===== src/rtl/gasket_pkg.sv =====
// Shared encodings for the gasket receive controller.
// Width codes, FSM states and small helpers.
package gasket_pkg;

  localparam logic [5:0] W8  = 6'd8;
  localparam logic [5:0] W16 = 6'd16;
  localparam logic [5:0] W32 = 6'd32;

  localparam logic [7:0] COM_SYM_DEF = 8'hBC;

  typedef enum logic [1:0] {
    HUNT    = 2'd0,
    CONFIRM = 2'd1,
    LOCKED  = 2'd2,
    SWITCH  = 2'd3
  } state_e;

  function automatic logic [1:0] last_lane(input logic [5:0] w);
    logic [1:0] r;
    r = 2'd1;
    unique case (1'b1)
      (w == W8):  r = 2'd0;
      (w == W32): r = 2'd3;
      default:    r = 2'd1;
    endcase
    return r;
  endfunction

  function automatic logic legal_w(input logic [5:0] w);
    return (w == W8) || (w == W16) || (w == W32);
  endfunction

  function automatic logic [3:0] sat_inc(input logic [3:0] v);
    return (v == 4'hF) ? v : v + 4'd1;
  endfunction

endpackage


===== src/rtl/gasket_lane_cnt.sv =====
// Byte-lane counter within a gasket group.
// Supports a zero load and a COM-driven realign.
module gasket_lane_cnt
  import gasket_pkg::*;
(
  input  logic       clk_i,
  input  logic       rst_ni,
  input  logic [5:0] width_i,
  input  logic       load_i,
  input  logic       realign_i,
  output logic [1:0] lane_idx_o,
  output logic       group_done_o
);

  logic [1:0] lane_q;
  logic [1:0] lane_d;
  logic [1:0] last;

  assign last = last_lane(width_i);

  always_comb begin
    lane_d = lane_q + 2'd1;
    if (lane_q >= last)
      lane_d = 2'd0;
    if (realign_i)
      lane_d = (last == 2'd0) ? 2'd0 : 2'd1;
    if (load_i)
      lane_d = 2'd0;
  end

  always_ff @(posedge clk_i or negedge rst_ni) begin
    if (!rst_ni)
      lane_q <= 2'd0;
    else
      lane_q <= lane_d;
  end

  assign lane_idx_o   = lane_q;
  assign group_done_o = (lane_q == last);

endmodule


===== src/rtl/gasket_rx_ctrl.sv =====
// Receive alignment and width control for the gasket.
// Hunts COMs, locks lanes and switches width on group end.
module gasket_rx_ctrl
  import gasket_pkg::*;
#(
  parameter logic [7:0] COM_SYM    = COM_SYM_DEF,
  parameter int         LOCK_CNT   = 4,
  parameter int         UNLOCK_CNT = 3,
  parameter logic [5:0] WIDTH_RST  = 6'd16
) (
  input  logic       PCLK,
  input  logic       Rst_n,
  input  logic [7:0] Data_in,
  input  logic       Rx_Datak,
  input  logic [5:0] Req_width,
  input  logic       Req_valid,
  output logic       Req_ready,
  output logic [5:0] Width,
  output logic [1:0] Lane_idx,
  output logic       Group_done,
  output logic       Rx_valid,
  output logic       Align_err,
  output logic       Cfg_err
);

  localparam logic [3:0] LOCK_C   = 4'(LOCK_CNT);
  localparam logic [3:0] UNLOCK_C = 4'(UNLOCK_CNT);

  state_e     state_q, state_d;
  logic [5:0] width_q, width_d;
  logic [5:0] pend_q, pend_d;
  logic [3:0] good_q, good_d;
  logic [3:0] bad_q, bad_d;
  logic       rxv_q, rxv_d;
  logic       aerr_q, aerr_d;
  logic       cerr_q, cerr_d;
  logic       rdy_q, rdy_d;
  logic       load, realign;
  logic       com, aligned, acc;
  logic [3:0] good_inc, bad_inc;

  gasket_lane_cnt u_lane (
    .clk_i        (PCLK),
    .rst_ni       (Rst_n),
    .width_i      (width_q),
    .load_i       (load),
    .realign_i    (realign),
    .lane_idx_o   (Lane_idx),
    .group_done_o (Group_done)
  );

  assign com      = Rx_Datak && (Data_in == COM_SYM);
  assign aligned  = (Lane_idx == 2'd0);
  assign acc      = Req_valid && rdy_q;
  assign good_inc = sat_inc(good_q);
  assign bad_inc  = sat_inc(bad_q);

  always_comb begin
    state_d = state_q;
    width_d = width_q;
    pend_d  = pend_q;
    good_d  = good_q;
    bad_d   = bad_q;
    aerr_d  = 1'b0;
    cerr_d  = 1'b0;
    load    = 1'b0;
    realign = 1'b0;
    if (acc && state_q != SWITCH) begin
      // Acceptance shadows any COM seen this cycle
      if (!legal_w(Req_width)) begin
        cerr_d = 1'b1;
      end else if (Req_width != width_q) begin
        pend_d  = Req_width;
        state_d = SWITCH;
      end
    end else begin
      unique case (state_q)
        HUNT: begin
          if (com) begin
            realign = 1'b1;
            good_d  = 4'd1;
            state_d = (LOCK_C <= 4'd1) ? LOCKED : CONFIRM;
          end
        end
        CONFIRM: begin
          if (com && aligned) begin
            good_d = good_inc;
            if (good_inc >= LOCK_C)
              state_d = LOCKED;
          end else if (com) begin
            realign = 1'b1;
            good_d  = 4'd1;
          end
        end
        LOCKED: begin
          if (com && aligned) begin
            bad_d = 4'd0;
          end else if (com) begin
            aerr_d = 1'b1;
            bad_d  = bad_inc;
            if (bad_inc >= UNLOCK_C) begin
              realign = 1'b1;
              good_d  = 4'd1;
              bad_d   = 4'd0;
              state_d = CONFIRM;
            end
          end
        end
        SWITCH: begin
          if (Group_done) begin
            width_d = pend_q;
            load    = 1'b1;
            good_d  = 4'd0;
            bad_d   = 4'd0;
            state_d = HUNT;
          end
        end
      endcase
    end
    rxv_d = (state_d == LOCKED);
    rdy_d = (state_d != SWITCH);
  end

  always_ff @(posedge PCLK or negedge Rst_n) begin
    if (!Rst_n) begin
      state_q <= HUNT;
      width_q <= WIDTH_RST;
      pend_q  <= WIDTH_RST;
      good_q  <= 4'd0;
      bad_q   <= 4'd0;
      rxv_q   <= 1'b0;
      aerr_q  <= 1'b0;
      cerr_q  <= 1'b0;
      rdy_q   <= 1'b0;
    end else begin
      state_q <= state_d;
      width_q <= width_d;
      pend_q  <= pend_d;
      good_q  <= good_d;
      bad_q   <= bad_d;
      rxv_q   <= rxv_d;
      aerr_q  <= aerr_d;
      cerr_q  <= cerr_d;
      rdy_q   <= rdy_d;
    end
  end

  assign Width     = width_q;
  assign Rx_valid  = rxv_q;
  assign Align_err = aerr_q;
  assign Cfg_err   = cerr_q;
  assign Req_ready = rdy_q;

endmodule


===== config.mk =====
export PLATFORM = asap7
export DESIGN_NAME = gasket_rx_ctrl
export DESIGN_NICKNAME = d
export VERILOG_FILES = /design/src/rtl/gasket_pkg.sv /design/src/rtl/gasket_lane_cnt.sv /design/src/rtl/gasket_rx_ctrl.sv
export SDC_FILE = /design/constraint.sdc
export NUM_CORES = 1
export LEC_CHECK = 0
export ABC_AREA = 1
export BUFFER_PORTS_ARGS = -buffer_cell BUFx2_ASAP7_75t_R
export CAP_MARGIN = 25
export CORE_UTILIZATION = 50
export CORNER = TC
export DETAILED_ROUTE_END_ITERATION = 7
export PLACE_DENSITY = 0.79
export SETUP_SLACK_MARGIN = 5.0
export SLEW_MARGIN = 10
export SYNTH_ARGS = -nofsm -noshare
export SYNTH_HDL_FRONTEND = slang
export SYNTH_SLANG_ARGS = --single-unit

===== constraint.sdc =====
# times in ps, capacitances in fF
create_clock -name PCLK -period 460 [get_ports PCLK]
set_input_delay 138 -clock PCLK [delete_from_list [all_inputs] [get_ports PCLK]]
set_output_delay 138 -clock PCLK [all_outputs]
set_load 5 [all_outputs]

Word level (Yosys, flattened, before mapping)
Cells that the tools add are included.

operators by class
  add/subtract/negate cells = 3
  multipliers = 0
  div/mod/pow operators = 0
  $lt $le $gt $ge = 3
  equal/unequal tests = 21
  shift operators = 0
  mux-type cells = 43
  bitwise logic cells = 1
  reduce and logical (&&, ||, !) cells = 14

operators by type and width
  kind                                                 count
  two-way mux 4 bit                                    11
  two-way mux 2 bit                                    13
  one-hot mux 4 bit (4 select lines)                   1
  two-way mux 1 bit                                    14
  equality test 6 x 4 -> 1 bit, second input constant  2
  equality test 6 bit, second input constant           2
  != test 2 bit, second input constant                 6
  adder 4 x 1 -> 4 bit, second input constant          2
  equality test 4 bit, second input constant           2
  equality test 8 bit, second input constant           1
  one-hot mux 2 bit (4 select lines)                   1
  one-hot mux 4 bit (2 select lines)                   1
  equality test 2 bit, second input constant           3
  equality test 6 x 5 -> 1 bit, second input constant  1
  zero test 2 bit                                      3
  != test 6 bit                                        1
  AND reduction 3 bit                                  2
  AND reduction 5 bit                                  1
  >= comparator 4 x 2 -> 1 bit, second input constant  1
  >= comparator 4 x 3 -> 1 bit, second input constant  1
  logical AND 1 bit                                    4
  one-hot mux 2 bit (2 select lines)                   1
  AND reduction 4 bit                                  1
  != test 3 bit, second input constant                 1
  other kinds (8)                                      9

word-level totals
  bits in registers = 28
  bits in latches = 0
  RAM bits = 0
  bits in read-only memories = 0
  input port bits = 18
  output and inout port bits = 13
  logic and storage cells = 95
  memories kept = 0

Logic depth before layout (Yosys ltp)
Gate-level depths: netlist of the first run.

  depth after elaboration = 10
  mapped depth = 11
  gate-level depth less buffers = 11

Modules after synthesis
From an unflattened synthesis of the first run, not the netlist that was laid out.

second synthesis, totals
  cells, all modules = 214
  area total of the unflattened synthesis = 27.104 sq um

by module, submodules not included
  module           instances  cells each  area each (sq um)  sequential area each (sq um)
  gasket_rx_ctrl   1          187         23.503             9.098
  gasket_lane_cnt  1          27          3.601              0.758

Worst setup path before layout of the first run
Ideal clock, no wire load.

  path type = input to register
  from = input Data_in[6]
  to = register good_q[3]
  library setup time = 28.3 ps
  arrival time = 318.4 ps
  data required time = 431.7 ps
  setup slack = 113.2 ps
  stages = 8
  buffers on the path = 0
  cell sequence = NOR2x1 -> INVx1 -> NOR3x1 -> NAND3x1 -> OAI21x1 -> AND3x1 -> NAND2x1 -> OAI21x1

on the way
  longest elaborated chain between the ends = 5
  elaborated cells on any way between the ends = 9
  those cells by class = eq/ne: 3; mux: 3; reduce/logical: 3

ends and longest elaborated chain
  item                                                                              line                   RTL
  from (decl)                                                                       gasket_rx_ctrl.sv:13   input logic [7:0] Data_in,
  equality test 8 bit *                                                             gasket_rx_ctrl.sv:52   assign com = Rx_Datak && (Data_in == COM_SYM);
  logical AND 1 bit *                                                               gasket_rx_ctrl.sv:52
  two-way mux 4 bit / logical AND 1 bit (equally long branches)                     --
  two-way mux 4 bit / != test 2 bit (equally long branches)                         --
  one-hot mux 4 bit (4 select lines) / AND reduction 5 bit (equally long branches)  --
  to (signal assigned)                                                              gasket_rx_ctrl.sv:139  good_q <= good_d;
  to (decl)                                                                         gasket_rx_ctrl.sv:32   logic [3:0] good_q, good_d;

Mark *: on every way between the ends. The rest lies on a longest branch, timed or not.
A chain may end at the register's enable or synchronous reset.

Final worst setup path of the first run
  from = register width_q[0], in the netlist Width[0]
  to = output Group_done

on the way
  longest elaborated chain between the ends = 3
  elaborated cells on any way between the ends = 4
  those cells by class = eq/ne: 3; mux: 1

ends and longest elaborated chain
  item                                                                        line                                RTL
  from (decl)                                                                 gasket_rx_ctrl.sv:30                logic [5:0] width_q, width_d;
  from (signal assigned)                                                      gasket_rx_ctrl.sv:137               width_q <= width_d;
  equality test 6 bit / equality test 6 x 4 -> 1 bit (equally long branches)  gasket_pkg.sv:23, gasket_pkg.sv:22
  one-hot mux 2 bit (2 select lines) *                                        gasket_pkg.sv:21                    unique case (1'b1)
  equality test 2 bit *                                                       gasket_lane_cnt.sv:39               assign group_done_o = (lane_q == last);
  to (decl)                                                                   gasket_rx_ctrl.sv:20                output logic Group_done,

Marked as above.

==> run_results.csv, run 1 <==
group,metric,value,unit
synthesis,synth.distinct_cells,31,
synthesis,synth_top_area_frac,0.352,
clocking,worstSkewPairLatency,49,ps
route,routed_wl,469,um
placed_design,dpl_cell_area,32.6,um2
power_and_ir_drop,pwr_density_cell,11500,nW/um2
critical_path,critPathMaxFanout,3,
timing,fin_worst_skew,4.92,ps
cells_and_area,fin_nets,288,
synthesis,syn_inst,212,
hold_path,hold_depth,1,
global_routing,overflow,0,
synthesis,ys_ff_latch,26,
floorplanning,rows,27,
cells_and_area,final_core_util,0.604,
critical_path,criticalPathCategory,"register to output port",
global_routing,first_global_vias,1829,
power_and_ir_drop,ir_drop,2.30,mV
critical_path,reg2regPathDepth,9,
timing,slew-limit-headroom,0.631,
placed_design,dp_hpwl,406,um
route,drt_iter0_markers,51,
route,via_per_inst,5.80,
critical_path,ff2ff_setup_slack,145,ps
synthesis,yosysSeqAreaShare,0.352,
critical_path,timing.rr.start,"Width[0]$_DFFE_PN0P_",
timing,finalHoldViolCount,0,
timing,post-route-period-util,0.912,
timing,max_slew.worst_pin.slew,118,ps
route,drc,0,
floorplanning,coreArea,54.3,um2
clocking,cts_resized,0,
synthesis,ys.flop_type,"DFFASRHQNx1",
global_routing,grt_pass1_wl,788,um
run,drv_cap,0,
critical_path,startpoint,"Width[0]$_DFFE_PN0P_",
clocking,htree_levels,1,
synthesis,async_flop_share,1.00,
critical_path,worstPathArrival,281,ps
clocking,clk_path_buf_depth,2,
route,wl_per_cell,1.46,um
clocking,cts.clk_slew.worst_paths,41,ps
floorplanning,start_util,0.515,
placed_design,gp_congestion,0.509,
timing,final-setup-viol-count,0,
route,ant_nets,0,
synthesis,yosys_warnings,1,
synthesis,avgSynthCellArea,0.132,um2
power_and_ir_drop,p_total,378,uW
timing,timing.setup.tns,0,ps
global_routing,grt_max_degree,27,
critical_path,crit_path_end_kind,"output port",
critical_path,r2r_end,"good_q[1]$_DFFE_PN0P_",
cells_and_area,postLayoutCellArea,32.8,um2
timing,rsz0062_at_grt,"no",
hold_path,hold_path_class,"register to register",
critical_path,cp.required,322,ps
synthesis,synthTopCellsByArea,"DFFASRHQNx1 35%, NAND2x1 8.4%, NOR2x1 6.6%, NAND2x2 5.2%, NAND3x1 5.2%",
clocking,ctsHoldBuffers,0,
global_routing,track_usage,0.0687,
placed_design,io_buffer_count,30,
power_and_ir_drop,leakage,22.0,nW
clocking,cts_buffers,3,
synthesis,synth_area,28.0,um2
critical_path,start_kind,"register",
clocking,clock_sinks,26,
clocking,cts_setup_buffers,0,
timing,fmax,2.38,GHz
cells_and_area,syn_to_final_growth,17.3,%
clocking,cts_root_buf,"BUFx2",
timing,drv_slew,0,
route,dr.pass1.iters,2,
synthesis,yosysTopAreaCell,"DFFASRHQNx1",
critical_path,critPathCapture,"Group_done",
run_status,status,"finished clean",
floorplanning,io_pins,31,
timing,timing.final.ws_setup,40.5,ps
cells_and_area,drive_gt1_frac,0.295,
placed_design,dp_slack,78.6,ps
floorplanning,die_h,9.48,um
route,vias,1866,
clocking,tritoncts,"built",
floorplanning,die_area,89.9,um2
floorplanning,die-width,9.48,um
cells_and_area,antenna_cells,0,
timing,fin_crit,419,ps
==> worst max-delay path, stage by stage (launching register included) <==
cell and delay [ps]:
DFFASRHQNx1 82, NAND2x2 24, INVx1 17, NAND2x2 18, OAI21x1 22, NAND2x2 22
NOR2x2 16, BUFx2 30
==> area by class of cell <==
| class | count | area [um2] |
|---|---|---|
| multi-input combinational | 146 | 16.1 |
| tie | 26 | 1.14 |
| tap | 54 | 1.57 |
| sequential | 26 | 9.86 |
| inverter | 37 | 1.78 |
| timing repair buffer | 30 | 2.19 |
| clock buffer | 3 | 0.219 |
| fill | 313 | 21.5 |
==> how the worst min path moves through the flow <==
| stage | startpoint | to |
|---|---|---|
| 5_1_grt | pend_q[2]$_DFFE_PN0P_ | pend_q[2]$_DFFE_PN0P_ |
| 2_1_floorplan | pend_q[0]$_DFFE_PN0P_ | pend_q[0]$_DFFE_PN0P_ |
| 3_3_place_gp | pend_q[2]$_DFFE_PN0P_ | pend_q[2]$_DFFE_PN0P_ |
| 4_1_cts | pend_q[2]$_DFFE_PN0P_ | pend_q[2]$_DFFE_PN0P_ |
| 6_report | pend_q[2]$_DFFE_PN0P_ | pend_q[2]$_DFFE_PN0P_ |
| 3_5_place_dp | pend_q[2]$_DFFE_PN0P_ | pend_q[2]$_DFFE_PN0P_ |
==> routing by layer <==
| metal | wire length (um) | track usage | share of wire |
|---|---|---|---|
| M7 | 0 | 0 | 0 |
| M6 | 0 | 0 | 0 |
| M5 | 19 | 0.0240 | 0.041 |
| M4 | 37 | 0.0142 | 0.079 |
| M3 | 228 | 0.136 | 0.49 |
| M2 | 183 | 0.160 | 0.39 |
==> cells in the final DEF (no fill, tap or decap), drive strengths merged <==
cell type / instances
NAND3: 9
TIEHI: 26
AOI21: 10
AND2: 10
OR3: 2
AND3: 6
OA211: 1
AND4: 3
OA21: 4
NAND2: 37
BUF: 33
OAI22: 3
AO221: 1
AO21: 11
INV: 37
OAI21: 10
OR2: 2
DFFASRHQN: 26
NOR2: 27
OR4: 1
NOR3: 1
AOI22: 1
XNOR2: 7
==> synth_stat cells, types with 2 or more instances <==
| library cell | number |
|---|---|
| INVx1 | 30 |
| NAND2x1 | 27 |
| DFFASRHQNx1 | 26 |
| NOR2x1 | 21 |
| AO21x1 | 11 |
| AOI21x1 | 10 |
| NAND2x2 | 10 |
| OAI21x1 | 10 |
| AND2x2 | 9 |
| NAND3x1 | 9 |
| AND3x1 | 6 |
| NOR2x2 | 6 |
| XNOR2x2 | 6 |
| INVx2 | 4 |
| OA21x2 | 4 |
| AND4x1 | 3 |
| OAI22x1 | 3 |
| INVx3 | 2 |
| OR2x2 | 2 |
| OR3x1 | 2 |
==> sequential cells by signal, indices dropped and copies added, names as in the netlist <==
name / count
Width: 6
pend_q: 6
Req_ready: 1
Cfg_err: 1
u_lane.lane_idx_o: 2
good_q: 4
Rx_valid: 1
Align_err: 1
bad_q: 2
state_q: 2
==> through the flow <==
stage                     std cells  hold slack, ps
final                           322            56.0
after floorplan                 237            55.9
after detailed placement        319            58.5
after CTS                       322            56.6
after global routing            322            58.7
after global placement          319            58.2
==> cells by family (layout without fill, tap and decap cells) <==
| kind of cell | count (synthesis) | after routing | share of synthesized area |
|---|---|---|---|
| AOI/OAI and AO/OA | 41 | 41 | 0.163 |
| xor gates and xnor gates | 7 | 7 | 0.0406 |
| buffers and inverters | 39 | 70 | 0.0719 |
| DFF | 26 | 26 | 0.352 |
| other | 1 | 26 | 0.00156 |
| and+or+nand+nor | 98 | 98 | 0.371 |
==> power by group <==
group          switching, mW  internal (mW)  total (mW)  leakage, nW
Clock                 0.0183        0.00686      0.0252        0.205
Sequential            0.0333         0.0955       0.129         4.39
Combinational          0.136         0.0882       0.224         17.4
Power figures use the tool's default switching activity.
==> inputs of run 2 (changes only) <==
--- a/config.mk
+++ b/config.mk
@@ -8,6 +8,7 @@
 export ABC_AREA = 1
 export BUFFER_PORTS_ARGS = -buffer_cell BUFx2_ASAP7_75t_R
 export CAP_MARGIN = 25
+export CORE_ASPECT_RATIO = 1.25
 export CORE_UTILIZATION = 50
 export CORNER = TC
 export DETAILED_ROUTE_END_ITERATION = 7
==> run 2 against run 1 <==
  * Cell count increased by 2.2%
  * Total power increased by 2.3%
  * Wire length increased by 1.7%
  * First-iteration DRC count decreased by 24%
  * Highest routed layer unchanged
  * Sequential cell count unchanged
  * Critical path depth unchanged
  * Via count increased by 0.80%
  * Global-route usage about the same
  * Hold slack improved by 1.0 ps
==> run_results.csv, run 2 (synthesized netlist as in run 1, its figures left out) <==
group,metric,value,unit
route,drt_iter0_markers,39,
critical_path,start_kind,"register",
cells_and_area,final_core_util,0.617,
critical_path,critical_path.cell_chain,"NAND2x2 -> INVx1 -> NAND2x2 -> OAI21x1 -> NAND2x2 -> NOR2x2 -> BUFx2",
clocking,cts_setup_buffers,0,
global_routing,first_global_vias,1910,
placed_design,io_buffer_count,30,
critical_path,critPathSlowestCell,"DFFASRHQNx1",
critical_path,crit_buf_inv,2,
timing,fmax,2.35,GHz
route,ant_nets,0,
critical_path,crit_path_end_kind,"output port",
global_routing,overflow,0,
cells_and_area,seq_area,9.86,um2
critical_path,criticalPathCategory,"register to output port",
floorplanning,die_h,10.4,um
run_status,status,"finished clean",
route,wl_per_cell,1.45,um
clocking,worstSkewPairLatency,51,ps
cells_and_area,drive_gt1_frac,0.297,
clocking,ctsHoldBuffers,0,
cells_and_area,final_cell_mix,"33 x BUFx2, 30 x INVx1, 27 x NAND2x1, 26 x DFFASRHQNx1, 26 x TIEHIx1",
floorplanning,die-width,8.69,um
floorplanning,coreArea,53.8,um2
critical_path,worstPathArrival,287,ps
placed_design,gp_congestion,0.537,
cells_and_area,multiInputGateArea,16.1,um2
floorplanning,io_pins,31,
run,drv_cap,0,
floorplanning,start_util,0.520,
clocking,cts_buffers,3,
timing,rsz0062_at_grt,"no",
floorplanning,rows,30,
timing,max_slew.worst_pin.slew,116,ps
power_and_ir_drop,leakage,22.2,nW
route,dr.pass1.iters,4,
route,routed_wl,477,um
power_and_ir_drop,pwr_density_cell,11700,nW/um2
timing,post-route-period-util,0.924,
critical_path,critPathMaxFanout,3,
timing,drv_slew,0,
timing,slew-limit-headroom,0.636,
critical_path,cpPeakStageDelay,84,ps
clocking,cts.clk_slew.worst_paths,44,ps
route,vias,1881,
hold_path,hold_path_class,"register to register",
route,via_per_inst,5.72,
global_routing,grt_pass1_wl,819,um
clocking,cts_root_buf,"BUFx2",
critical_path,path_delay_family,"flip-flops",
global_routing,track_usage,0.0687,
power_and_ir_drop,ir_drop,2.13,mV
cells_and_area,fin_nets,288,
timing,finalHoldViolCount,0,
clocking,htree_levels,1,
timing,fin_worst_skew,5.43,ps
critical_path,crit_path_frequent_cell,"NAND2x2",
cells_and_area,final_common_cell,"BUFx2",
route,drc,0,
cells_and_area,antenna_cells,0,
cells_and_area,syn_to_final_growth,18.6,%
timing,final-setup-viol-count,0,
cells_and_area,num-fill-cells,312,
clocking,clock_sinks,26,
placed_design,dp_hpwl,402,um
clocking,cts_resized,0,
timing,timing.setup.tns,0,ps
clocking,tritoncts,"built",
global_routing,grt_max_degree,27,
timing,fin_crit,425,ps
floorplanning,die_area,90.1,um2
clocking,clk_path_buf_depth,2,
critical_path,cp.required,322,ps
[run 2: cell types whose count changed in the layout (fill, tap and decap cells not counted), sizes merged]
cell | before | now
BUF | 33 | 34
[run 2: metrics by stage]
stage	hold slack (ps)	total power, mW	std cells	setup slack [ps]	cell area [um2]
floorplan	55.9	0.319	237	113	29.1
global placement	58.5	0.354	325	85.1	32.8
detailed placement	58.0	0.356	325	80.0	32.8
CTS	56.8	0.388	329	33.2	33.2
global route	59.1	0.400	329	21.9	33.2
finish	57.1	0.386	329	35.0	33.2
[run 2: final cells by class]
| class | count | area share |
|---|---|---|
| Inverter | 37 | 0.0536 |
| Timing Repair Buffer | 30 | 0.0659 |
| Tap cell | 60 | 0.0527 |
| Multi-Input combinational cell | 146 | 0.484 |
| Tie cell | 26 | 0.0343 |
| Sequential cell | 26 | 0.297 |
| Clock buffer | 4 | 0.0119 |
[run 2: routing by layer]
metal / wire length, um / track usage / vias up / share of wire
M5: 12 / 0.0196 / 0 / 0.025
M6: 0 / 0 / 0 / 0
M4: 32 / 0.0181 / 14 / 0.067
M3: 259 / 0.153 / 75 / 0.54
M7: 0 / 0 / - / 0
M1: - / - / 756 / -
M2: 172 / 0.141 / 1036 / 0.36
[run 2: final timing paths]
path	from	endpoint	slack, ps	depth (start not counted)
min in group asynchronous	Rst_n	Width[0]$_DFFE_PN0P_	96	1
min	pend_q[0]$_DFFE_PN0P_	pend_q[0]$_DFFE_PN0P_	57	1
max reg2reg	state_q[0]$_DFF_PN0_	Req_ready$_DFF_PN0_	144	9
min reg2reg	pend_q[0]$_DFFE_PN0P_	pend_q[0]$_DFFE_PN0P_	57	1
max	Width[0]$_DFFE_PN0P_	Group_done	35	7
max in group asynchronous	Rst_n	Width[4]$_DFFE_PN1P_	303	1
[run 2: where the power goes]
part | leakage, nW | switching [mW] | internal (mW)
combinational | 17.4 | 0.136 | 0.0882
sequential | 4.39 | 0.0331 | 0.0954
clock | 0.443 | 0.0195 | 0.0141
total | 22.2 | 0.189 | 0.198
==> inputs of run 3 (changes only) <==
--- a/config.mk
+++ b/config.mk
@@ -5,7 +5,6 @@
 export SDC_FILE = /design/constraint.sdc
 export NUM_CORES = 1
 export LEC_CHECK = 0
-export ABC_AREA = 1
 export BUFFER_PORTS_ARGS = -buffer_cell BUFx2_ASAP7_75t_R
 export CAP_MARGIN = 25
 export CORE_ASPECT_RATIO = 1.25
==> run 3 against run 2 <==
  * Critical path depth fell by 3
  * Sequential share of layout area up 4.0 points
  * Sequential cell count stayed put
  * Setup slack worse by 2.0 ps
  * Clock skew up 0.73 ps
  * Via count shrank 1.4%
  * Critical path type unchanged
  * Largest power group unchanged
  * Highest routed layer unchanged
==> run_results.csv, run 3 <==
group,metric,value,unit
cells_and_area,drive_gt1_frac,0.339,
timing,fin_crit,427,ps
route,dr.pass1.iters,3,
global_routing,first_global_vias,1724,
timing,finalHoldViolCount,0,
timing,slew-limit-headroom,0.630,
clocking,htree_levels,1,
floorplanning,rows,28,
synthesis,synthTopCellsByCount,"26 x DFFASRHQNx1, 24 x INVx1, 11 x NOR2x1, 10 x AOI21x1, 10 x NAND2x1",
synthesis,ys.flop_type,"DFFASRHQNx1",
synthesis,synth_area,24.9,um2
global_routing,grt_max_degree,27,
critical_path,reg2regPathDepth,6,
synthesis,syn_inst,182,
power_and_ir_drop,leakage,19.7,nW
route,drt_iter0_markers,54,
critical_path,critPathMaxFanout,8,
critical_path,cp.required,322,ps
global_routing,overflow,0,
synthesis,synth_top_area_frac,0.395,
power_and_ir_drop,ir_drop,2.28,mV
floorplanning,io_pins,31,
clocking,cts.clk_slew.worst_paths,46,ps
critical_path,r2r_end,"Rx_valid$_DFF_PN0_",
floorplanning,die_h,9.89,um
hold_path,hold_path_class,"register to register",
placed_design,gp_congestion,0.510,
synthesis,yosysSeqAreaShare,0.395,
critical_path,critPathCapture,"Group_done",
timing,fmax,2.34,GHz
cells_and_area,fin_nets,252,
synthesis,yosysTopAreaCell,"DFFASRHQNx1",
timing,max_slew.worst_pin.slew,118,ps
critical_path,startpoint,"Width[3]$_DFFE_PN0P_",
synthesis,synth.distinct_cells,37,
placed_design,io_buffer_count,30,
route,dr_wl_m4,43,um
floorplanning,coreArea,47.4,um2
timing,final-setup-viol-count,0,
global_routing,track_usage,0.0723,
clocking,cts_setup_buffers,0,
critical_path,ff2ff_setup_slack,114,ps
route,wl_m3,247,um
critical_path,crit_path_end_kind,"output port",
route,ant_nets,0,
clocking,clock_sinks,26,
route,drc,0,
synthesis,async_flop_share,1.00,
cells_and_area,antenna_cells,0,
cells_and_area,final_common_cell,"BUFx2",
route,vias,1855,
cells_and_area,final_cell_mix,"33 x BUFx2, 26 x DFFASRHQNx1, 26 x TIEHIx1, 24 x INVx1, 11 x NOR2x1",
clocking,tritoncts,"built",
cells_and_area,num-fill-cells,274,
critical_path,criticalPathCategory,"register to output port",
clocking,ctsHoldBuffers,0,
timing,drv_slew,0,
floorplanning,die_area,82.3,um2
clocking,cts_resized,0,
run_status,status,"finished clean",
cells_and_area,final_core_util,0.617,
route,wl_per_cell,1.59,um
synthesis,synthMostInstantiatedCell,"DFFASRHQNx1",
critical_path,worstPathArrival,289,ps
global_routing,grt_pass1_wl,756,um
timing,post-route-period-util,0.928,
cells_and_area,syn_to_final_growth,17.3,%
clocking,cts_root_buf,"BUFx2",
clocking,worstSkewPairLatency,52,ps
route,via_per_inst,6.42,
synthesis,synthTopCellsByArea,"DFFASRHQNx1 40%, AOI21x1 4.7%, INVx1 4.2%, NOR2x1 3.9%, OA21x2 3.7%",
placed_design,dp_hpwl,361,um
cells_and_area,multiInputGateArea,12.7,um2
timing,rsz0062_at_grt,"no",
synthesis,avgSynthCellArea,0.137,um2
synthesis,ys_ff_latch,26,
floorplanning,die-width,8.32,um
power_and_ir_drop,pwr_density_cell,11400,nW/um2
cells_and_area,seq_area,9.86,um2
clocking,cts_buffers,3,
timing,fin_worst_skew,6.16,ps
route,routed_wl,459,um
run,drv_cap,0,
route,wl_m2,146,um
clocking,clk_path_buf_depth,2,
timing,timing.setup.tns,0,ps
synthesis,yosys_warnings,1,
floorplanning,start_util,0.526,
critical_path,timing.rr.start,"state_q[0]$_DFF_PN0_",
critical_path,start_kind,"register",
run 3: changes by cell type in the layout (fill, tap and decap cells not counted), moves of 4 or more:
cell	delta
NAND2x1	-17
NAND2x2	-10
NOR2x1	-10
NAND3x1	-8
INVx1	-6
OA211x2	+6
NOR2x2	-5
OA21x2	+5
AND5x1	+4
OR4x1	+4
run 3: per-stage QoR:
step,cells,worst slack [ps],total power [mW],cell area (um2),hold slack [ps]
2_1_floorplan,207,107,0.287,26.0,56.4
3_3_place_gp,285,77.0,0.301,28.8,58.3
3_5_place_dp,285,74.9,0.302,28.8,59.4
4_1_cts,289,31.7,0.335,29.2,57.9
5_1_grt,289,23.0,0.346,29.2,59.9
6_report,289,33.0,0.334,29.2,58.6
run 3: power breakdown:
part	internal [mW]	leakage [nW]	switching, mW	total (mW)
Combinational	0.0815	15.0	0.0951	0.177
Sequential	0.0877	4.30	0.0357	0.123
Clock	0.0141	0.443	0.0199	0.0340
run 3: logic make-up (layout without fill, tap and decap cells):
| kind of cell | count (synthesis) | in the layout | synth area share |
|---|---|---|---|
| and+or+nand+nor | 64 | 64 | 0.251 |
| xor gates and xnor gates | 8 | 8 | 0.0515 |
| other | 1 | 26 | 0.00175 |
| DFF | 26 | 26 | 0.395 |
| buffers and inverters | 36 | 62 | 0.0936 |
| AOI/OAI and AO/OA | 47 | 47 | 0.206 |
run 3: how the worst min path moves through the flow:
stage	from	depth (start not counted)	to
2_1_floorplan	pend_q[0]$_DFFE_PN0P_	1	pend_q[0]$_DFFE_PN0P_
3_3_place_gp	pend_q[1]$_DFFE_PN0P_	1	pend_q[1]$_DFFE_PN0P_
3_5_place_dp	pend_q[1]$_DFFE_PN0P_	1	pend_q[1]$_DFFE_PN0P_
4_1_cts	pend_q[1]$_DFFE_PN0P_	1	pend_q[1]$_DFFE_PN0P_
5_1_grt	pend_q[1]$_DFFE_PN0P_	1	pend_q[1]$_DFFE_PN0P_
6_report	pend_q[1]$_DFFE_PN0P_	1	pend_q[1]$_DFFE_PN0P_
run 3: routing by layer:
layer  up-vias  track usage  share of wire
M7           -            0              0
M6           0            0              0
M5           0       0.0291          0.046
M4          26       0.0210          0.094
M3         122        0.156           0.54
M2        1009        0.145           0.32
M1         698            -              -
run 3: worst max-delay path, stage by stage (launching register included):
cell and delay [ps]:
DFFASRHQNx1 98, AND2x2 36, OA211x2 30, OR4x2 45
BUFx2 29
run 3: cell type report:
type / count / area share
tap: 56 / 0.0559
clock buffer: 4 / 0.0135
sequential: 26 / 0.337
timing repair buffer: 31 / 0.0778
multi-input combinational: 119 / 0.434
inverter: 27 / 0.0424
tie: 26 / 0.0389
